--- src/rtl/uart_pkg.sv ---
// Shared types, oversampling constants and helpers for the UART receive path.
package uart_pkg;

    typedef enum logic [2:0] {
        IDLE    = 3'd0,
        START   = 3'd1,
        DATA    = 3'd2,
        PARITY  = 3'd3,
        STOP    = 3'd4,
        BRKWAIT = 3'd5
    } rx_state_t;

    typedef enum logic [1:0] {
        WLS5 = 2'b00,
        WLS6 = 2'b01,
        WLS7 = 2'b10,
        WLS8 = 2'b11
    } wls_t;

    localparam logic [4:0] OS16  = 5'd16;
    localparam logic [4:0] OS13  = 5'd13;
    localparam logic [4:0] MID16 = 5'd8;
    localparam logic [4:0] MID13 = 5'd6;

    function automatic logic [3:0] wls_to_bits(input wls_t wls);
        logic [3:0] bits;
        case (wls)
            WLS5:    bits = 4'd5;
            WLS6:    bits = 4'd6;
            WLS7:    bits = 4'd7;
            WLS8:    bits = 4'd8;
            default: bits = 4'd8;
        endcase
        return bits;
    endfunction

    function automatic logic maj3(input logic a, input logic b, input logic c);
        return (a & b) | (a & c) | (b & c);
    endfunction

endpackage

--- src/rtl/uart_rx_sync.sv ---
// Metastability synchroniser for the serial input plus falling-edge detect.
module uart_rx_sync #(
    parameter int SYNC_STAGES = 2
) (
    input  logic clk,
    input  logic rstn,
    input  logic sin,
    output logic sin_s,
    output logic sin_fall
);

    logic [SYNC_STAGES-1:0] sync_q;
    logic                   prev_q;

    // Synchroniser chain and previous-value flop, preset to the idle-high line level.
    always_ff @(posedge clk or negedge rstn) begin
        if (!rstn) begin
            sync_q <= {SYNC_STAGES{1'b1}};
            prev_q <= 1'b1;
        end else begin
            sync_q <= {sync_q[SYNC_STAGES-2:0], sin};
            prev_q <= sync_q[SYNC_STAGES-1];
        end
    end

    assign sin_s    = sync_q[SYNC_STAGES-1];
    assign sin_fall = prev_q & ~sync_q[SYNC_STAGES-1];

endmodule

--- src/rtl/uart_rx.sv ---
// UART receiver: start detect, mid-bit sampling, 5-8 data bits, optional parity, stop/break check.
// Build option UART_RX_MAJORITY_EN: 2-of-3 vote around each bit centre, decided one tick late.
module uart_rx
    import uart_pkg::*;
#(
    parameter int SYNC_STAGES = 2
) (
    input  logic       clk,
    input  logic       rstn,
    input  logic       bclk,
    input  logic       mode_osl,
    input  logic       sin,
    input  logic [1:0] lcr_wls,
    input  logic       lcr_pen,
    input  logic       lcr_eps,
    output logic [7:0] rx_data,
    output logic       rx_valid,
    output logic       rx_pe,
    output logic       rx_fe,
    output logic       rx_bi,
    output logic       rx_busy
);

    logic       sin_s;
    logic       sin_fall;

    rx_state_t  state_q, state_d;
    logic [4:0] cnt_q, cnt_d;
    logic [2:0] bit_idx_q, bit_idx_d;
    logic [7:0] shift_q, shift_d;
    logic       par_q, par_d;
    logic       zero_q, zero_d;
    logic       osl_q, osl_d;
    logic [3:0] nbits_q, nbits_d;
    logic       pen_q, pen_d;
    logic       eps_q, eps_d;

    logic [7:0] data_q, data_d;
    logic       valid_q, valid_d;
    logic       pe_q, pe_d;
    logic       fe_q, fe_d;
    logic       bi_q, bi_d;
    logic       busy_q, busy_d;

    logic [4:0] os_s, mid_s, start_tap_s, tap_s, next_cnt_s;
    logic       at_tap_s, bit_s, last_bit_s, brk_s, done_s;

    uart_rx_sync #(.SYNC_STAGES(SYNC_STAGES)) u_sync (
        .clk      (clk),
        .rstn     (rstn),
        .sin      (sin),
        .sin_s    (sin_s),
        .sin_fall (sin_fall)
    );

    assign os_s  = osl_q ? OS13 : OS16;
    assign mid_s = osl_q ? MID13 : MID16;

`ifdef UART_RX_MAJORITY_EN
    logic [1:0] smp_q;

    // Last two oversamples feeding the vote; the current one completes the triple.
    always_ff @(posedge clk or negedge rstn) begin
        if (!rstn) begin
            smp_q <= 2'b11;
        end else if (bclk && (state_q != IDLE)) begin
            smp_q <= {smp_q[0], sin_s};
        end else begin
            smp_q <= smp_q;
        end
    end

    assign start_tap_s = mid_s;
    assign bit_s       = maj3(smp_q[1], smp_q[0], sin_s);
`else
    assign start_tap_s = mid_s - 5'd1;
    assign bit_s       = sin_s;
`endif

    assign tap_s      = (state_q == START) ? start_tap_s : (os_s - 5'd1);
    assign at_tap_s   = bclk && (cnt_q == tap_s);
    assign next_cnt_s = !bclk ? cnt_q : (at_tap_s ? 5'd0 : cnt_q + 5'd1);
    assign last_bit_s = ({1'b0, bit_idx_q} == (nbits_q - 4'd1));
    assign brk_s      = zero_q && !bit_s;
    assign done_s     = (state_q == STOP) && at_tap_s;

    // State register.
    always_ff @(posedge clk or negedge rstn) begin
        if (!rstn) begin
            state_q <= IDLE;
        end else begin
            state_q <= state_d;
        end
    end

    // Next-state logic.
    always_comb begin
        state_d = state_q;
        case (state_q)
            IDLE:    if (sin_fall) state_d = START; else state_d = IDLE;
            START:   if (at_tap_s) state_d = bit_s ? IDLE : DATA; else state_d = START;
            DATA:    if (at_tap_s && last_bit_s) state_d = pen_q ? PARITY : STOP; else state_d = DATA;
            PARITY:  if (at_tap_s) state_d = STOP; else state_d = PARITY;
            STOP:    if (at_tap_s) state_d = brk_s ? BRKWAIT : IDLE; else state_d = STOP;
            BRKWAIT: if (sin_s) state_d = IDLE; else state_d = BRKWAIT;
            default: state_d = IDLE;
        endcase
    end

    // Datapath next values: tick counter, shifter, running parity and all-zero tracker.
    always_comb begin
        cnt_d     = cnt_q;
        bit_idx_d = bit_idx_q;
        shift_d   = shift_q;
        par_d     = par_q;
        zero_d    = zero_q;
        osl_d     = osl_q;
        nbits_d   = nbits_q;
        pen_d     = pen_q;
        eps_d     = eps_q;
        case (state_q)
            IDLE: begin
                if (sin_fall) begin
                    cnt_d     = 5'd0;
                    bit_idx_d = 3'd0;
                    shift_d   = 8'd0;
                    par_d     = 1'b0;
                    zero_d    = 1'b1;
                    osl_d     = mode_osl;
                    nbits_d   = wls_to_bits(wls_t'(lcr_wls));
                    pen_d     = lcr_pen;
                    eps_d     = lcr_eps;
                end else begin
                    cnt_d = 5'd0;
                end
            end
            START, STOP: cnt_d = next_cnt_s;
            DATA: begin
                cnt_d = next_cnt_s;
                if (at_tap_s) begin
                    shift_d[bit_idx_q] = bit_s;
                    par_d              = par_q ^ bit_s;
                    zero_d             = zero_q & ~bit_s;
                    bit_idx_d          = bit_idx_q + 3'd1;
                end else begin
                    shift_d = shift_q;
                end
            end
            PARITY: begin
                cnt_d = next_cnt_s;
                if (at_tap_s) begin
                    par_d  = par_q ^ bit_s;
                    zero_d = zero_q & ~bit_s;
                end else begin
                    par_d = par_q;
                end
            end
            default: cnt_d = 5'd0;
        endcase
    end

    // Datapath registers.
    always_ff @(posedge clk or negedge rstn) begin
        if (!rstn) begin
            cnt_q     <= 5'd0;
            bit_idx_q <= 3'd0;
            shift_q   <= 8'd0;
            par_q     <= 1'b0;
            zero_q    <= 1'b0;
            osl_q     <= 1'b0;
            nbits_q   <= 4'd8;
            pen_q     <= 1'b0;
            eps_q     <= 1'b0;
        end else begin
            cnt_q     <= cnt_d;
            bit_idx_q <= bit_idx_d;
            shift_q   <= shift_d;
            par_q     <= par_d;
            zero_q    <= zero_d;
            osl_q     <= osl_d;
            nbits_q   <= nbits_d;
            pen_q     <= pen_d;
            eps_q     <= eps_d;
        end
    end

    // Output next values; par_q holds the ones-count parity of data plus parity bit at STOP.
    always_comb begin
        valid_d = 1'b0;
        data_d  = data_q;
        pe_d    = pe_q;
        fe_d    = fe_q;
        bi_d    = bi_q;
        busy_d  = (state_d != IDLE);
        if (done_s) begin
            valid_d = 1'b1;
            data_d  = brk_s ? 8'd0 : shift_q;
            pe_d    = pen_q && (eps_q ? par_q : !par_q);
            fe_d    = !bit_s;
            bi_d    = brk_s;
        end else begin
            valid_d = 1'b0;
        end
    end

    // Output registers.
    always_ff @(posedge clk or negedge rstn) begin
        if (!rstn) begin
            data_q  <= 8'd0;
            valid_q <= 1'b0;
            pe_q    <= 1'b0;
            fe_q    <= 1'b0;
            bi_q    <= 1'b0;
            busy_q  <= 1'b0;
        end else begin
            data_q  <= data_d;
            valid_q <= valid_d;
            pe_q    <= pe_d;
            fe_q    <= fe_d;
            bi_q    <= bi_d;
            busy_q  <= busy_d;
        end
    end

    assign rx_data  = data_q;
    assign rx_valid = valid_q;
    assign rx_pe    = pe_q;
    assign rx_fe    = fe_q;
    assign rx_bi    = bi_q;
    assign rx_busy  = busy_q;

endmodule

--- config.mk ---
export PLATFORM = ihp-sg13g2
export DESIGN_NAME = uart_rx
export DESIGN_NICKNAME = d
export VERILOG_FILES = /design/src/rtl/uart_pkg.sv /design/src/rtl/uart_rx_sync.sv /design/src/rtl/uart_rx.sv
export SDC_FILE = /design/constraint.sdc
export NUM_CORES = 1
export LEC_CHECK = 0
export ABC_AREA = 1
export BUFFER_PORTS_ARGS = -buffer_cell sg13g2_buf_2
export CAP_MARGIN = 0
export CORE_MARGIN = 22
export CORE_UTILIZATION = 52
export CTS_CLUSTER_DIAMETER = 150
export CTS_CLUSTER_SIZE = 6
export DETAILED_ROUTE_END_ITERATION = 8
export PLACE_DENSITY = 0.85
export SYNTH_ARGS = -nofsm -noshare
export SYNTH_HDL_FRONTEND = slang
export SYNTH_SLANG_ARGS = --single-unit
--- constraint.sdc ---
create_clock -name clk -period 1.15 [get_ports clk]
set_clock_uncertainty 0.15 [all_clocks]
set_input_delay 0.1725 -clock clk [delete_from_list [all_inputs] [get_ports clk]]
set_output_delay 0.1725 -clock clk [all_outputs]
set_load 0.005 [all_outputs]
--- ihp-sg13g2_excerpts/config.mk ---
# From ihp-sg13g2/config.mk (excerpt)
# A value set with ?= is a default, which the design's own settings replace.
export DONT_USE_CELLS += \
sg13g2_lgcp_1 \
sg13g2_sighold \
sg13g2_slgcp_1 \
sg13g2_dfrbp_2
export MIN_ROUTING_LAYER    ?= Metal2
export MAX_ROUTING_LAYER    ?= Metal5
--- ihp-sg13g2_excerpts/tech.lef ---
# From ihp-sg13g2/lef/sg13g2_tech.lef (excerpt)
LAYER Metal2
  TYPE ROUTING ;
  DIRECTION VERTICAL ;
  PITCH 0.48 ;
  WIDTH 0.20 ;
END Metal2
LAYER Metal3
  TYPE ROUTING ;
  DIRECTION HORIZONTAL ;
  PITCH 0.42 ;
  WIDTH 0.20 ;
END Metal3
LAYER Metal4
  TYPE ROUTING ;
  DIRECTION VERTICAL ;
  PITCH 0.48 ;
  WIDTH 0.20 ;
END Metal4
LAYER Metal5
  TYPE ROUTING ;
  DIRECTION HORIZONTAL ;
  PITCH 0.42 ;
  WIDTH 0.20 ;
END Metal5
# From ihp-sg13g2/lef/sg13g2_stdcell.lef (excerpt)
SITE CoreSite
  CLASS CORE ;
  SIZE 0.48 BY 3.78 ;
END CoreSite
--- ihp-sg13g2_excerpts/setRC.tcl ---
# From ihp-sg13g2/setRC.tcl (excerpt)
# Resistance in kohm and capacitance in pF, per um of wire. Final timing uses extracted values instead.
set_layer_rc -layer Metal2 -resistance 2.53519E-03 -capacitance 1.69121E-04
set_layer_rc -layer Metal3 -resistance 1.54329E-03 -capacitance 1.82832E-04
set_layer_rc -layer Metal4 -resistance 6.31424E-04 -capacitance 1.66454E-04
set_layer_rc -layer Metal5 -resistance 6.84051E-04 -capacitance 8.57431E-05
set_wire_rc -signal -resistance 2.07259E-03 -capacitance 1.73072E-04
set_wire_rc -clock -resistance 2.48603E-03 -capacitance 1.44812E-04
--- ihp-sg13g2_excerpts/cells.lib ---
/* An excerpt, not the whole library; the values are those that the flow read. Cells: for some kinds
   of gate, the type with the most total area after synthesis of the first run. Some cells of the
   worst setup path after synthesis of the first run are included. Some of that path's arcs have
   their delay table, with only the index points near the path's slews and loads. Of an arc's
   conditions, only those that set its delay on the path are kept. Other cells, attributes and
   tables are omitted. */
/* ihp-sg13g2/lib/sg13g2_stdcell_typ_1p20V_25C.lib */
library (sg13g2_stdcell_typ_1p20V_25C) {
  delay_model : table_lookup;
  capacitive_load_unit (1,pf);
  leakage_power_unit : "1pW";
  time_unit : "1ns";
  voltage_unit : "1V";
  input_threshold_pct_fall : 50;
  input_threshold_pct_rise : 50;
  nom_temperature : 25;
  nom_voltage : 1.2;
  output_threshold_pct_fall : 50;
  output_threshold_pct_rise : 50;
  slew_lower_threshold_pct_fall : 20;
  slew_lower_threshold_pct_rise : 20;
  slew_upper_threshold_pct_fall : 80;
  slew_upper_threshold_pct_rise : 80;
  operating_conditions (sg13g2_stdcell_typ_1p20V_25C) {
    process : 1;
    temperature : 25;
    voltage : 1.2;
  }
  lu_table_template (TIMING_DELAY_7x7ds1) {
    variable_1 : input_net_transition;
    variable_2 : total_output_net_capacitance;
  }
  cell (sg13g2_a21o_1) {
    area : 12.7008;
    pin (X) {
      direction : "output";
      function : "((A1*A2)+B1)";
      max_capacitance : 0.3;
      timing () {
        related_pin : "A1";
        timing_sense : positive_unate;
        timing_type : combinational;
        when : "!B1";
        cell_rise (TIMING_DELAY_7x7ds1) {
          index_1 ("0.174, 0.3294, 0.6408");
          index_2 ("0.001, 0.0234, 0.039");
          values ( \
            "0.142067, 0.214006, 0.258032", \
            "0.179515, 0.252822, 0.297045", \
            "0.23237, 0.310828, 0.354629" \
          );
        }
      }
    }
    pin (A1) {
      direction : "input";
      capacitance : 0.00271758;
    }
    pin (A2) {
      direction : "input";
      capacitance : 0.00280734;
    }
    pin (B1) {
      direction : "input";
      capacitance : 0.00263163;
    }
  }
  cell (sg13g2_buf_4) {
    area : 14.5152;
    pin (X) {
      direction : "output";
      function : "A";
      max_capacitance : 1.2;
      timing () {
        related_pin : "A";
        timing_sense : positive_unate;
        timing_type : combinational;
        cell_fall (TIMING_DELAY_7x7ds1) {
          index_1 ("0.0966, 0.174");
          index_2 ("0.001, 0.0936");
          values ( \
            "0.0998451, 0.165055", \
            "0.124525, 0.191821" \
          );
        }
      }
    }
    pin (A) {
      direction : "input";
      capacitance : 0.00370215;
    }
  }
  cell (sg13g2_dfrbpq_1) {
    area : 48.9888;
    cell_leakage_power : 510.516;
    pin (Q) {
      direction : "output";
      function : "IQ";
      max_capacitance : 0.3;
      timing () {
        related_pin : "CLK";
        timing_sense : non_unate;
        timing_type : rising_edge;
        cell_rise (TIMING_DELAY_7x7ds1) {
          index_1 ("0.0186, 0.0966");
          index_2 ("0.0234, 0.039");
          values ( \
            "0.221556, 0.264872", \
            "0.259702, 0.303134" \
          );
        }
      }
    }
    pin (CLK) {
      direction : "input";
      capacitance : 0.00276968;
    }
    pin (D) {
      direction : "input";
      capacitance : 0.00141962;
    }
    pin (RESET_B) {
      direction : "input";
      capacitance : 0.00508666;
    }
    ff (IQ,IQN) {
      clear : "RESET_B'";
      clocked_on : "CLK";
      next_state : "D";
    }
  }
  cell (sg13g2_inv_1) {
    area : 5.4432;
    cell_leakage_power : 63.0032;
    pin (Y) {
      direction : "output";
      function : "!(A)";
      max_capacitance : 0.3;
    }
    pin (A) {
      direction : "input";
      capacitance : 0.00286745;
    }
  }
  cell (sg13g2_inv_4) {
    area : 10.8864;
    pin (Y) {
      direction : "output";
      function : "!(A)";
      max_capacitance : 1.2;
      timing () {
        related_pin : "A";
        timing_sense : negative_unate;
        timing_type : combinational;
        cell_fall (TIMING_DELAY_7x7ds1) {
          index_1 ("0.0966, 0.174, 0.3294");
          index_2 ("0.001, 0.0936, 0.156");
          values ( \
            "0.0319803, 0.117677, 0.155566", \
            "0.0399339, 0.151627, 0.196367", \
            "0.0498548, 0.202455, 0.260076" \
          );
        }
      }
    }
    pin (A) {
      direction : "input";
      capacitance : 0.0112211;
    }
  }
  cell (sg13g2_nand2_1) {
    area : 7.2576;
    cell_leakage_power : 81.2456;
    pin (Y) {
      direction : "output";
      function : "!(A*B)";
      max_capacitance : 0.3;
    }
    pin (A) {
      direction : "input";
      capacitance : 0.00288593;
    }
    pin (B) {
      direction : "input";
      capacitance : 0.00297812;
    }
  }
  cell (sg13g2_nand3_1) {
    area : 9.072;
    pin (Y) {
      direction : "output";
      function : "!(A*B*C)";
      max_capacitance : 0.3;
      timing () {
        related_pin : "A";
        timing_sense : negative_unate;
        timing_type : combinational;
        cell_fall (TIMING_DELAY_7x7ds1) {
          index_1 ("0.0186, 0.0966");
          index_2 ("0.001, 0.0234");
          values ( \
            "0.0439296, 0.180243", \
            "0.0694206, 0.217081" \
          );
        }
      }
      timing () {
        related_pin : "B";
        timing_sense : negative_unate;
        timing_type : combinational;
        cell_fall (TIMING_DELAY_7x7ds1) {
          index_1 ("0.0186, 0.0966");
          index_2 ("0.001, 0.0234");
          values ( \
            "0.0533148, 0.188643", \
            "0.0793009, 0.223065" \
          );
        }
      }
    }
    pin (A) {
      direction : "input";
      capacitance : 0.00287977;
    }
    pin (B) {
      direction : "input";
      capacitance : 0.00300949;
    }
    pin (C) {
      direction : "input";
      capacitance : 0.00297917;
    }
  }
  cell (sg13g2_nor3_2) {
    area : 16.3296;
    pin (Y) {
      direction : "output";
      function : "!(A+B+C)";
      max_capacitance : 0.6;
      timing () {
        related_pin : "C";
        timing_sense : negative_unate;
        timing_type : combinational;
        cell_rise (TIMING_DELAY_7x7ds1) {
          index_1 ("0.0186, 0.0966");
          index_2 ("0.001, 0.0468, 0.078");
          values ( \
            "0.0462979, 0.253526, 0.390759", \
            "0.0695274, 0.282839, 0.420789" \
          );
        }
      }
    }
    pin (A) {
      direction : "input";
      capacitance : 0.00575969;
    }
    pin (B) {
      direction : "input";
      capacitance : 0.0057518;
    }
    pin (C) {
      direction : "input";
      capacitance : 0.00557185;
    }
  }
  cell (sg13g2_o21ai_1) {
    area : 9.072;
    cell_leakage_power : 126.64;
    pin (Y) {
      direction : "output";
      function : "!((A1+A2)*B1)";
      max_capacitance : 0.3;
    }
    pin (A1) {
      direction : "input";
      capacitance : 0.00337155;
    }
    pin (A2) {
      direction : "input";
      capacitance : 0.0033406;
    }
    pin (B1) {
      direction : "input";
      capacitance : 0.00320963;
    }
  }
}
Word level (Yosys, flattened, before mapping)
Cells that the tools add are included.

Equality and inequality tests: 14. Multiplexer cells: 35. Reductions and logical operators: 18. Multiply operators: 0. Order comparisons: 2. Bitwise logic cells: 4. Divide/modulo/power cells: 0. Shift operators: 0. Add/subtract/negate cells: 5.

Operator list (number): 2-to-1 mux 5 bit (5); 2-to-1 mux 3 bit (8); 2-to-1 mux 8 bit (3); one-hot mux 3 bit (6 select lines) (1); one-hot mux 4 bit (4 select lines) (1); one-hot mux 8 bit (2 select lines) (1); bitwise mux 8 bit (1); 2-to-1 mux 1 bit (8); == test 3 x 2 -> 1 bit (second input constant) (2); == test 3 bit (second input constant) (2); logical AND 1 bit (6); one-hot mux 3 bit (2 select lines) (1); AND reduction 3 bit (2); adder 5 x 1 -> 5 bit (second input constant) (1); == test 5 bit (1); subtractor 4 x 1 -> 5 bit (second input constant) (1); subtractor 5 x 1 -> 5 bit (second input constant) (1); == test 2 bit (second input constant) (2); == test 3 x 4 -> 1 bit (1); < comparator 3 x 4 -> 1 bit (second input constant) (1); 2-to-1 mux 2 bit (2); 2-to-1 mux 4 bit (1); != test 2 x 1 -> 1 bit (second input constant) (2); != test 2 bit (second input constant) (2); other kinds (18) (22).

Memories kept: 0. Input bits: 9. Latch bits: 0. RAM bits: 0. Bits in registers: 44. Memory bits (read-only): 0. Logic and storage cells: 96. Output and inout port bits: 13.

Logic depth before layout (Yosys ltp)
Gate-level depths: netlist of the first run.

Word-level depth: 9. Gate-level depth with buffers: 12. Depth with buffers taken out: 12.

Cells and area by module
A second synthesis of the first run with hierarchy kept.

Cell total of the unflattened synthesis: 282. Area, all modules: 4173.1 µm².

Modules (own cells, without submodules): uart_rx (times used 1, sequential area each 2008.5 µm², cells an instance 276, area an instance 3998.9 µm²); uart_rx_sync (times used 1, sequential area each 147.0 µm², cells an instance 6, area an instance 174.2 µm²).

Worst setup path before layout of the first run
OpenSTA, ideal clock, no wires.

Path type: reg-to-reg. Start: reg state_q[0]. End: reg data_q[7], in the netlist rx_data[7]. Path slack: -99 ps. Stages on the path, launching flop included: 9. Path buffers: 1. Required time: 882 ps. Library setup time: 118 ps. Clock period less this slack: 1249 ps. Arrival: 981 ps. Cells stage by stage: dfrbpq_1 -> inv_4 -> nor2_2 -> nand3_1 -> nand2_1 -> nand3_1 -> buf_4 -> nor3_2 -> a21o_1.

Cells in the longest elaborated chain, start to end: 5. Elaborated cells between the ends (all ways): 6. Classes of those cells: eq/ne (3); mux (1); reduce/logical (2).

RTL lines: from (decl) (RTL line uart_rx.sv:27) `rx_state_t state_q, state_d;`; from (signal assigned) (RTL line uart_rx.sv:92) `state_q <= state_d;`; == test 3 x 1 -> 1 bit (RTL line uart_rx.sv:80) `assign tap_s = (state_q == START) ? start_tap_s : (os_s - 5'd1);`; 2-to-1 mux 5 bit (RTL line uart_rx.sv:80); == test 5 bit (RTL line uart_rx.sv:81) `assign at_tap_s = bclk && (cnt_q == tap_s);`; logical AND 1 bit (RTL line uart_rx.sv:81); logical AND 1 bit * (RTL line uart_rx.sv:85) `assign done_s = (state_q == STOP) && at_tap_s;`; to (signal assigned) (RTL line uart_rx.sv:216) `data_q <= data_d;`; to (decl) (RTL line uart_rx.sv:38) `logic [7:0] data_q, data_d;`.

Mark *: on every way between the ends. The rest lies on a longest branch, timed or not. A chain may end at the register's enable or synchronous reset.

Worst setup path in the final report of the first run
Start: reg cnt_q[0]. End: reg shift_q[5].

Cells in the longest elaborated chain, start to end: 4.

RTL lines: from (decl) (RTL line uart_rx.sv:28) `logic [4:0] cnt_q, cnt_d;`; from (signal assigned) (RTL line uart_rx.sv:175) `cnt_q <= cnt_d;`; == test 5 bit (RTL line uart_rx.sv:81); logical AND 1 bit (RTL line uart_rx.sv:81); != test 2 bit (no line); AND reduction 3 bit (no line); to (signal assigned) (RTL line uart_rx.sv:177) `shift_q <= shift_d;`; to (decl) (RTL line uart_rx.sv:30) `logic [7:0] shift_q, shift_d;`.

No other way between the ends.

Use of the excerpt's cells after synthesis of the first run
Instances and area: dfrbpq_1 (number 44, total area 2155.5 µm²); nand2_1 (number 55, total area 399.2 µm²); o21ai_1 (number 30, total area 272.2 µm²); inv_1 (number 39, total area 212.3 µm²); nand3_1 (number 9, total area 81.6 µm²); a21o_1 (number 4, total area 50.8 µm²); inv_4 (number 2, total area 21.8 µm²); nor3_2 (number 1, total area 16.3 µm²); buf_4 (number 1, total area 14.5 µm²); other types (15) (number 81, total area 738.5 µm²); total (number 266, total area 3962.6 µm²).

Slew, load and delay along the worst setup path after synthesis of the first run
OpenSTA, ideal clock, no wires.

Path type: reg-to-reg. Clock arrival at the launching flip-flop: 0.0000 ns.

Arc by arc: dfrbpq_1 (timing arc CLK->Q, transitions rise->rise, input slew 0.0000 ns, fanout 6, output load 0.0266 pF, cell delay 0.2213 ns); inv_4 (timing arc A->Y, transitions rise->fall, input slew 0.1158 ns, fanout 1, output load 0.0055 pF, cell delay 0.0384 ns); nor2_2 (timing arc B->Y, transitions fall->rise, input slew 0.0260 ns, fanout 4, output load 0.0112 pF, cell delay 0.0646 ns); nand3_1 (timing arc A->Y, transitions rise->fall, input slew 0.0677 ns, fanout 1, output load 0.0028 pF, cell delay 0.0718 ns); nand2_1 (timing arc A->Y, transitions fall->rise, input slew 0.0570 ns, fanout 2, output load 0.0060 pF, cell delay 0.0499 ns); nand3_1 (timing arc B->Y, transitions rise->fall, input slew 0.0428 ns, fanout 2, output load 0.0090 pF, cell delay 0.1107 ns); buf_4 (timing arc A->X, transitions fall->fall, input slew 0.0998 ns, fanout 10, output load 0.0348 pF, cell delay 0.1247 ns); nor3_2 (timing arc C->Y, transitions fall->rise, input slew 0.0432 ns, fanout 8, output load 0.0232 pF, cell delay 0.1550 ns); a21o_1 (timing arc A1->X, transitions rise->rise, input slew 0.1804 ns, fanout 1, output load 0.0014 pF, cell delay 0.1449 ns).

Arrival: 0.9813 ns. Required time: 0.8821 ns. Path slack: -0.0992 ns.

==> flow_metrics.py, run 1 <==
metrics = {
    "timing": {
        "setup_slack_ns": -0.184,
        "hold_viol_final": 0,
        "clock.fmax_mhz": 750,
        "max_slew_margin_pct": 91.1,
        "fin_setup_tns_ns": -4.91,
        "slew_violations": 0,
        "fin_crit_sh_pct": 116,
        "setup_viol": 40,
        "drv_fanout": 0,
        "min_period_ns": 1.33,
        "rsz0062_at_grt": "yes",
        "worst_slew_pin_slew_ns": 0.222,
    },
    "layout": {
        "area_delta_synth_final_pct": 25.5,
        "nNetsFinal": 369,
        "diodes": 0,
        "final_util_pct": 68.8,
        "drive_gt1_share_pct": 23.3,
        "final_area_um2": 4970,
    },
    "die": {
        "die-area_um2": 17200,
        "io_pins": 22,
        "n_tap_cell": 0,
        "coreArea_um2": 7220,
        "die_y_um": 131,
        "die_x_um": 131,
        "std_cell_rows": 22,
        "start_util_pct": 54.8,
    },
    "synth": {
        "yosysTopAreaCell": "dfrbpq_1",
        "syn_avg_cell_area_um2": 14.9,
        "ys.flop_type": "dfrbpq_1",
        "syn-num-nets": 275,
        "ys_seq_elements": 44,
        "synth_most_common_cell": "nand2_1",
        "yosysUniqueCellTypes": 24,
        "postSynthCellCount": 266,
        "syn_area_um2": 3960,
        "synth-seq-area-share_pct": 54.4,
        "synthTopCellsByCount": "55 x nand2_1, 44 x dfrbpq_1, 39 x inv_1, 30 x o21ai_1, 29 x nor2_1",
        "synth.area.top_cells": "dfrbpq_1 54%, nand2_1 10%, o21ai_1 6.9%",
        "synth.top_cell.area_share_pct": 54.4,
        "synth_warnings": 1,
    },
    "placed_design": {
        "routabilityCongestion": 0.490,
        "dpl_worst_slack_ns": -0.167,
        "dp_hpwl_mm": 5.14,
        "portBuffers": 21,
        "place_area_um2": 4570,
    },
    "setup_path": {
        "crit_type": "flip-flop to flip-flop",
        "max_stage_delay_ns": 0.22,
        "cp-end-kind": "flip-flop",
        "regToRegSetupSlack_ns": -0.18,
        "r2r_start": "cnt_q[0]",
        "r2r_end": "shift_q[5]",
        "cp_cell_sequence": "nand2_2, nand2_1, nand2_1, nor2b_2, nand3_1, nor2_2, buf_2, nor2_2, o21ai_1, nand2_1",
        "crit_start": "cnt_q[0]",
        "crit_top_cell": "nand2_1",
        "arrival_ns": 1.29,
        "rr_worst_depth": 10,
        "cpMaxStageDelayCell": "dfrbpq_2",
        "critical_path_peak_fanout": 8,
        "worstPathRequired_ns": 1.11,
        "startpoint_type": "flip-flop",
        "endpoint": "shift_q[5]",
    },
    "clocking": {
        "cts_max_path_buffers": 2,
        "root_buffer": "buf_4",
        "path_clk_slew_ns": 0.05,
        "worstSkewPairLatency_ns": 0.23,
        "htreeDepth": 3,
        "cts_buffers": 9,
        "cts_tree": "built",
        "clkSinkCount": 44,
    },
    "power": {
        "total_leakage_power_nw": 174,
        "p_total_w": 0.00413,
        "vdd_drop_max_uv": 11400,
        "cellPowerDensity_nw_per_um2": 830,
    },
    "min_path": {
        "min_path_type": "input port to flip-flop",
    },
    "global_route": {
        "overflow": 0,
        "grt_max_degree": 9,
        "grt_usage_pct": 5.80,
        "antenna_found_initial": 0,
        "grt_pass1_wl_mm": 11.4,
        "grt_pass1_vias": 1930,
    },
    "drt": {
        "via_per_inst": 5.36,
        "drcViolationCount": 0,
        "wl_per_cell_um": 18.7,
        "drt_iter0_drc": 65,
        "ant_nets": 0,
        "wl_mm": 6.83,
        "via_count": 1955,
        "first_pass_iters": 4,
    },
    "status": {
        "status": "finished with violations",
        "violations": "setup timing",
    },
    "job": {
        "maxCapViolations": 0,
    },
}
flip-flops by register name (all words and copies together), names as in the netlist, 2 cells and up:
signal,cells
cnt_q,5
bit_idx_q,3
u_sync.sync_q,2
state_q,3
shift_q,8
rx_data,8
nbits_q,4
cell type report:
cell class | count | area (um2)
Clock buffer | 12 | 152
Fill cell | 330 | 2250
Inverter | 44 | 256
Timing Repair Buffer | 87 | 784
Clock inverter | 4 | 21.8
Sequential cell | 44 | 2160
Multi-Input combinational cell | 174 | 1600
routing by layer:
metal   GRT usage [%]  wire, um
Metal4         0.0268       180
Metal3           8.82      2920
Metal2           15.1      3730
Metal5              0         0
placed cells by master (no fill, tap or decap), drive strengths merged:
master	n
buf	94
nand2	56
inv	48
dfrbpq	44
nor2	36
o21ai	30
a21oi	14
nor3	10
nand3	9
dlygate4sd3	5
nor2b	5
nand3b	4
a21o	4
xnor2	2
nand2b	2
nand4	1
xor2	1
critical path, delay by kind of cell (launching register included):
| family | cells | cell delay [ns] |
|---|---|---|
| and+or+nand+nor | 8 | 0.62 |
| buffers and inverters | 1 | 0.12 |
| AOI/OAI and AO/OA | 1 | 0.11 |
| DFF | 1 | 0.22 |
how the worst min path moves through the flow:
stage	cells past startpoint	from	slack (ns)	to
finish	3	lcr_wls[1]	0.02	nbits_q[1]
global route	3	lcr_wls[1]	0.01	nbits_q[1]
CTS	3	lcr_wls[1]	0.01	nbits_q[1]
detailed placement	0	u_sync.sync_q[0]	0.03	u_sync.sync_q[1]
global placement	0	u_sync.sync_q[0]	0.04	u_sync.sync_q[1]
floorplan	0	u_sync.sync_q[0]	0.03	u_sync.sync_q[1]
timing repair:
item,CTS,global route
hold buffers,5,0
pin swaps,8,9
resized for setup,11,17
setup buffers,5,2
hold endpoints to repair,5,0
endpoints found under the setup margin,41,41
kinds of logic (layout without fill, tap and decap cells):
family,count (synthesis),after routing,synth area share (%)
XOR/XNOR,3,3,1.10
AND/OR/NAND/NOR,123,123,25.4
flip-flops,44,44,54.4
buffers and inverters,48,147,7.78
AO/OA/AOI/OAI,48,48,11.4
through the flow:
stage	std cells	hold WS (ns)
5_1_grt	365	0.0119
2_1_floorplan	266	0.0336
4_1_cts	363	0.0101
3_3_place_gp	338	0.0356
6_report	365	0.0198
3_5_place_dp	338	0.0345
where the power goes:
group | switching, W | internal [W]
registers | 0.000122 | 0.00239
logic | 0.000542 | 0.000416
clock network | 0.000338 | 0.000327
No activity file was read; power rests on OpenSTA's default activity.
==> run 2, diff against run 1 <==
- ABC_AREA: 1 -> default
- CORE_UTILIZATION: 52 -> 53
- PLACE_DENSITY: 0.85 -> 0.86
- REMOVE_ABC_BUFFERS: default -> 1
==> run 2 against run 1 <==
  * The flow still finishes with violations (setup timing)
  * Synthesized cell count decreased by 9.4%
  * Die area shrank 0.75%
  * Fmax down 1.2%
  * Cell area is 4.2% higher
  * Power shrank 9.5%
  * Core utilization up 3.3 points
  * Sequential cell count unchanged
  * Critical path type unchanged
==> flow_metrics.py, run 2 <==
metrics = {
    "layout": {
        "area_delta_synth_final_pct": 29.7,
        "final_cell_mix": "52 x buf_1, 44 x o21ai_1, 40 x dfrbpq_1, 32 x buf_2, 27 x inv_1",
        "drive_gt1_share_pct": 24.3,
        "diodes": 0,
        "nNetsFinal": 352,
        "final_common_cell": "buf_1",
    },
    "drt": {
        "wl_metal2_mm": 3.80,
        "first_pass_iters": 4,
        "dr_wl_metal3_mm": 2.99,
        "via_per_inst": 5.97,
        "wl_per_cell_um": 21.1,
        "wl_metal4_um": 470,
        "drt_iter0_drc": 196,
        "wl_mm": 7.27,
        "ant_nets": 0,
        "drcViolationCount": 0,
        "via_count": 2059,
    },
    "setup_path": {
        "max_stage_delay_ns": 0.22,
        "rr_worst_depth": 8,
        "cpMaxStageDelayCell": "dfrbpq_2",
        "cp_cell_sequence": "nor2_2, a221oi_1, o21ai_1, nor3_2, buf_8, buf_8, nand3_1, o21ai_1",
        "cp-end-kind": "flip-flop",
        "arrival_ns": 1.30,
        "crit_type": "flip-flop to flip-flop",
        "regToRegSetupSlack_ns": -0.20,
        "worstPathRequired_ns": 1.10,
        "critical_path_peak_fanout": 6,
        "startpoint_type": "flip-flop",
        "cp_top_family": "compound AO/OA/AOI/OAI gates",
        "r2r_end": "rx_data[3]",
        "r2r_start": "state_q[2]",
        "worst-path-buf-inv": 2,
    },
    "die": {
        "die_y_um": 131,
        "die_x_um": 131,
        "start_util_pct": 55.6,
        "coreArea_um2": 7190,
        "n_tap_cell": 0,
        "std_cell_rows": 22,
        "io_pins": 22,
        "die-area_um2": 17100,
    },
    "timing": {
        "fin_crit_sh_pct": 117,
        "slew_violations": 0,
        "fin_setup_tns_ns": -5.11,
        "clock.fmax_mhz": 741,
        "drv_fanout": 0,
        "rsz0062_at_grt": "yes",
        "max_slew_margin_pct": 87.8,
        "min_period_ns": 1.35,
        "setup_slack_ns": -0.200,
        "setup_viol": 38,
        "hold_viol_final": 0,
        "worst_slew_pin_slew_ns": 0.306,
    },
    "power": {
        "vdd_drop_max_uv": 7310,
        "cellPowerDensity_nw_per_um2": 721,
        "p_clk_share_pct": 16.7,
        "seqPwrFrac_pct": 62.9,
        "p_total_w": 0.00374,
        "p_comb_share_pct": 20.3,
        "swShare_pct": 22.1,
        "power.switching_w": 0.000824,
        "total_leakage_power_nw": 168,
        "power.internal_w": 0.00291,
    },
    "synth": {
        "postSynthCellCount": 241,
        "ys_seq_elements": 44,
        "synthTopCellsByCount": "44 x dfrbpq_1, 44 x o21ai_1, 25 x inv_1, 18 x a21oi_1, 16 x nand3_1",
        "synth.area.top_cells": "dfrbpq_1 54%, o21ai_1 10%, a21oi_1 4.1%",
        "synth-seq-area-share_pct": 54.0,
        "syn_avg_cell_area_um2": 16.6,
        "yosysTopAreaCell": "dfrbpq_1",
        "syn_area_um2": 3990,
        "yosysUniqueCellTypes": 33,
        "synth_warnings": 1,
        "ys.flop_type": "dfrbpq_1",
        "synth.top_cell.area_share_pct": 54.0,
    },
    "clocking": {
        "path_clk_slew_ns": 0.05,
        "root_buffer": "buf_4",
        "worstSkewPairLatency_ns": 0.23,
        "cts_tree": "built",
        "clkSinkCount": 44,
        "cts_max_path_buffers": 2,
        "htreeDepth": 3,
        "cts_buffers": 9,
    },
    "placed_design": {
        "routabilityCongestion": 0.511,
        "dp_hpwl_mm": 5.22,
        "portBuffers": 21,
    },
    "global_route": {
        "grt_usage_pct": 5.74,
        "grt_pass1_vias": 1928,
        "grt_pass1_wl_mm": 11.1,
        "overflow": 0,
        "grt_max_degree": 9,
        "antenna_found_initial": 0,
    },
    "status": {
        "violations": "setup timing",
        "status": "finished with violations",
    },
    "job": {
        "maxCapViolations": 0,
    },
    "min_path": {
        "min_path_type": "input port to async pin",
    },
}
run 2: changes by cell type after synthesis, sizes merged, moves of 7 or more:
cell   before  now
o21ai      30   44
nand2      56   16
nor2       36   15
buf         4   11
nand3       9   16
inv        44   25
run 2: area by class of cell:
type	count	area (um2)
Multi-Input combinational cell	161	1660
Timing Repair Buffer	102	1060
Inverter	25	140
Sequential cell	44	2160
Clock buffer	9	131
Fill cell	303	2000
Clock inverter	4	21.8
run 2: kinds of logic (layout without fill, tap and decap cells):
group	count (synthesis)	after routing	synth area share [%]
AND/OR/NAND/NOR	82	82	19.4
AO/OA/AOI/OAI	70	70	16.7
flip-flops	44	44	54.0
buffers and inverters	36	140	6.32
XOR/XNOR	5	5	1.82
multiplexers	4	4	1.82
run 2: worst max-delay path by stage:
stage,endpoint,slack [ns],from,cells past startpoint
2_1_floorplan,rx_bi,-0.53,state_q[2],5
5_1_grt,shift_q[1],-0.28,state_q[2],7
4_1_cts,shift_q[6],-0.15,cnt_q[1],7
3_3_place_gp,shift_q[5],-0.11,cnt_q[1],7
6_report,rx_data[3],-0.20,state_q[2],8
3_5_place_dp,rx_data[4],-0.18,state_q[2],8
run 2: power groups by stage:
stage	combinational (W)	sequential, W	clock, W
after floorplan	0.000391	0.00237	0
after global placement	0.000632	0.00236	0
after detailed placement	0.000656	0.00236	0
after CTS	0.000682	0.00235	0.000645
after global routing	0.000844	0.00236	0.000696
final	0.000760	0.00235	0.000625
run 2: layer usage:
layer   global-route usage [%]  vias to the layer above  share of wire, %
Metal3                    8.71                       94                41
Metal1                       -                     1066                 -
Metal4                   0.431                        2               6.5
Metal5                       0                        -              0.14
Metal2                    14.6                      897                52
run 2: worst reg2reg max path, delay by kind of cell (launching register included):
family                 cells  stage delay [ns]
flip-flops                 1             0.22
AND/OR/NAND/NOR            3             0.26
buffers and inverters      2             0.19
AO/OA/AOI/OAI              3             0.40
run 2: repair_timing:
item / 4_1_cts / 5_1_grt
endpoints found under the hold margin: 6 / 0
resized for setup: 19 / 20
pin swaps: 12 / 18
endpoints found under the setup margin: 40 / 41
hold buffers: 6 / 0
setup buffers: 6 / 7
run 2: per-stage QoR:
step           utilization (%)  cell area, um2  hold slack (ns)  cells  setup slack (ns)
5_1_grt                   72.1            5180           0.0299    345            -0.280
2_1_floorplan                -            3880           0.0336    230            -0.525
4_1_cts                   69.8            5020           0.0474    339            -0.149
3_3_place_gp              64.7            4650           0.0353    315            -0.112
6_report                  72.1            5180           0.0462    345            -0.200
3_5_place_dp              64.7            4650           0.0356    315            -0.175
==> run 3, diff against run 2 <==
- CORE_UTILIZATION: 53 -> 63
- PLACE_DENSITY: 0.86 -> 0.95
- clock period: 1.15 -> 1.7 ns (I/O delays scaled with it)
==> run 3 against run 2 <==
  * The flow now finishes without violations
  * Power down 36%
  * First-iteration DRC count shrank 58%
  * Core utilization grew 1.6 points
  * Wire length is 14% lower
  * Worst setup slack improved by 0.36 ns
  * Sequential share of layout area is 7.1 points higher
  * Global-route usage rose by 0.27 points
  * Register-to-register slack improved by 0.36 ns
  * Critical path depth decreased by 1
  * Hold slack worse by 0.0090 ns
  * Clock power is 33% lower
  * Critical path type unchanged
==> flow_metrics.py, run 3 (synthesis results as in run 2) <==
metrics = {
    "setup_path": {
        "worstPathRequired_ns": 1.65,
        "cp_cell_sequence": "inv_1, nor4_2, o21ai_1, nor3_2, buf_2, nand3_1, o21ai_1",
        "cp_top_family": "simple AND/OR/NAND/NOR gates",
        "startpoint_type": "flip-flop",
        "crit_type": "flip-flop to flip-flop",
        "worst-path-buf-inv": 2,
        "regToRegSetupSlack_ns": 0.16,
        "max_stage_delay_ns": 0.24,
        "r2r_end": "rx_data[0]",
        "cp-end-kind": "flip-flop",
        "cpMaxStageDelayCell": "dfrbpq_1",
        "critical_path_peak_fanout": 8,
        "r2r_start": "cnt_q[0]",
        "arrival_ns": 1.50,
        "rr_worst_depth": 7,
        "crit_top_cell": "o21ai_1",
    },
    "die": {
        "n_tap_cell": 0,
        "die_y_um": 124,
        "coreArea_um2": 5990,
        "die_x_um": 124,
        "io_pins": 22,
        "die-area_um2": 15300,
        "std_cell_rows": 20,
        "start_util_pct": 66.7,
    },
    "drt": {
        "via_count": 1762,
        "dr_wl_metal3_mm": 2.66,
        "first_pass_iters": 4,
        "ant_nets": 0,
        "drt_iter0_drc": 82,
        "wl_metal4_um": 269,
        "wl_metal2_mm": 3.33,
        "wl_mm": 6.27,
        "drcViolationCount": 0,
        "wl_per_cell_um": 21.7,
        "via_per_inst": 6.10,
    },
    "global_route": {
        "grt_pass1_wl_mm": 10.5,
        "grt_pass1_vias": 1757,
        "overflow": 0,
        "grt_usage_pct": 6.02,
        "grt_max_degree": 9,
        "antenna_found_initial": 0,
    },
    "timing": {
        "clock.fmax_mhz": 647,
        "worst_slew_pin_slew_ns": 0.312,
        "hold_viol_final": 0,
        "fin_crit_sh_pct": 90.9,
        "rsz0062_at_grt": "no",
        "max_slew_margin_pct": 87.6,
        "slew_violations": 0,
        "drv_fanout": 0,
        "setup_slack_ns": 0.155,
        "setup_viol": 0,
        "min_period_ns": 1.54,
        "fin_setup_tns_ns": 0,
    },
    "clocking": {
        "path_clk_slew_ns": 0.05,
        "root_buffer": "buf_4",
        "clkSinkCount": 44,
        "cts_setup_buffers": 0,
        "cts_buffers": 9,
        "cts_max_path_buffers": 2,
        "cts_tree": "built",
        "worstSkewPairLatency_ns": 0.23,
        "htreeDepth": 3,
    },
    "min_path": {
        "whs_path_depth": 2,
        "min_path_type": "input port to flip-flop",
        "hold_end": "nbits_q[0]",
        "hp-start": "lcr_wls[0]",
    },
    "placed_design": {
        "place_inst": 275,
        "dpl_worst_slack_ns": 0.138,
        "routabilityCongestion": 0.494,
        "dp_hpwl_mm": 5.03,
        "place_area_um2": 4250,
        "portBuffers": 21,
    },
    "layout": {
        "area_delta_synth_final_pct": 10.5,
        "diodes": 0,
        "nNetsFinal": 296,
        "final_cell_mix": "44 x o21ai_1, 44 x dfrbpq_1, 29 x inv_1, 23 x buf_2, 22 x buf_1",
        "drive_gt1_share_pct": 14.2,
        "final_area_um2": 4410,
        "fin_cells": 289,
    },
    "status": {
        "status": "complete, no violations",
    },
    "power": {
        "total_leakage_power_nw": 121,
        "vdd_drop_max_uv": 4240,
        "cellPowerDensity_nw_per_um2": 541,
    },
    "job": {
        "maxCapViolations": 0,
    },
}
==> run 3: cell count changes in the layout (fill, tap and decap cells not counted), sizes merged <==
cell | previous run | this run
buf | 105 | 54
dlygate4sd3 | 6 | 1
==> run 3: worst max path at each step <==
| stage | startpoint | slack (ns) | endpoint | cells after the start |
|---|---|---|---|---|
| after floorplan | state_q[2] | 0.02 | rx_bi | 5 |
| after global placement | bclk | 0.20 | rx_fe | 7 |
| after detailed placement | bclk | 0.14 | rx_data[0] | 8 |
| after CTS | cnt_q[0] | 0.17 | rx_data[0] | 7 |
| after global routing | cnt_q[0] | 0.06 | rx_data[0] | 7 |
| final | cnt_q[0] | 0.16 | rx_data[0] | 7 |
==> run 3: report_power, final <==
part | switching, W | internal (W)
clock network | 0.000218 | 0.000201
registers | 0.0000637 | 0.00153
logic | 0.000225 | 0.000156
==> run 3: repair_timing <==
action / CTS / global route
gates resized for setup: 0 / 0
setup endpoints to repair: 0 / 0
endpoints found under the hold margin: 1 / 0
hold buffers: 1 / 0
==> run 3: stage by stage <==
stage          total power, W  hold slack, ns  utilization [%]
2_1_floorplan         0.00187          0.0336                -
3_3_place_gp          0.00196          0.0341             70.9
3_5_place_dp          0.00198          0.0342             70.9
4_1_cts               0.00240          0.0303             73.7
5_1_grt               0.00250          0.0118             73.7
6_report              0.00239          0.0372             73.7
==> run 3: worst register-to-register path, stage delays in order, from the launching register on <==
cell and delay [ns]:
dfrbpq_1 0.24, inv_1 0.11, nor4_2 0.17, o21ai_1 0.12
nor3_2 0.23, buf_2 0.19, nand3_1 0.14, o21ai_1 0.06
==> run 3: routing by layer <==
layer | track usage [%] | part of all wire [%] | vias up
Metal5 | 0 | 0 | -
Metal3 | 9.00 | 43 | 52
Metal1 | - | - | 954
Metal2 | 16.0 | 53 | 756
Metal4 | 0 | 4.3 | 0
==> run 3: layout make-up <==
cell class | count | area (um2)
clock inverters | 4 | 21.8
multi-input cells | 161 | 1590
fillers | 279 | 1570
flip-flops and latches | 44 | 2160
inverters | 25 | 136
repair buffers | 46 | 385
clock buffers | 9 | 131
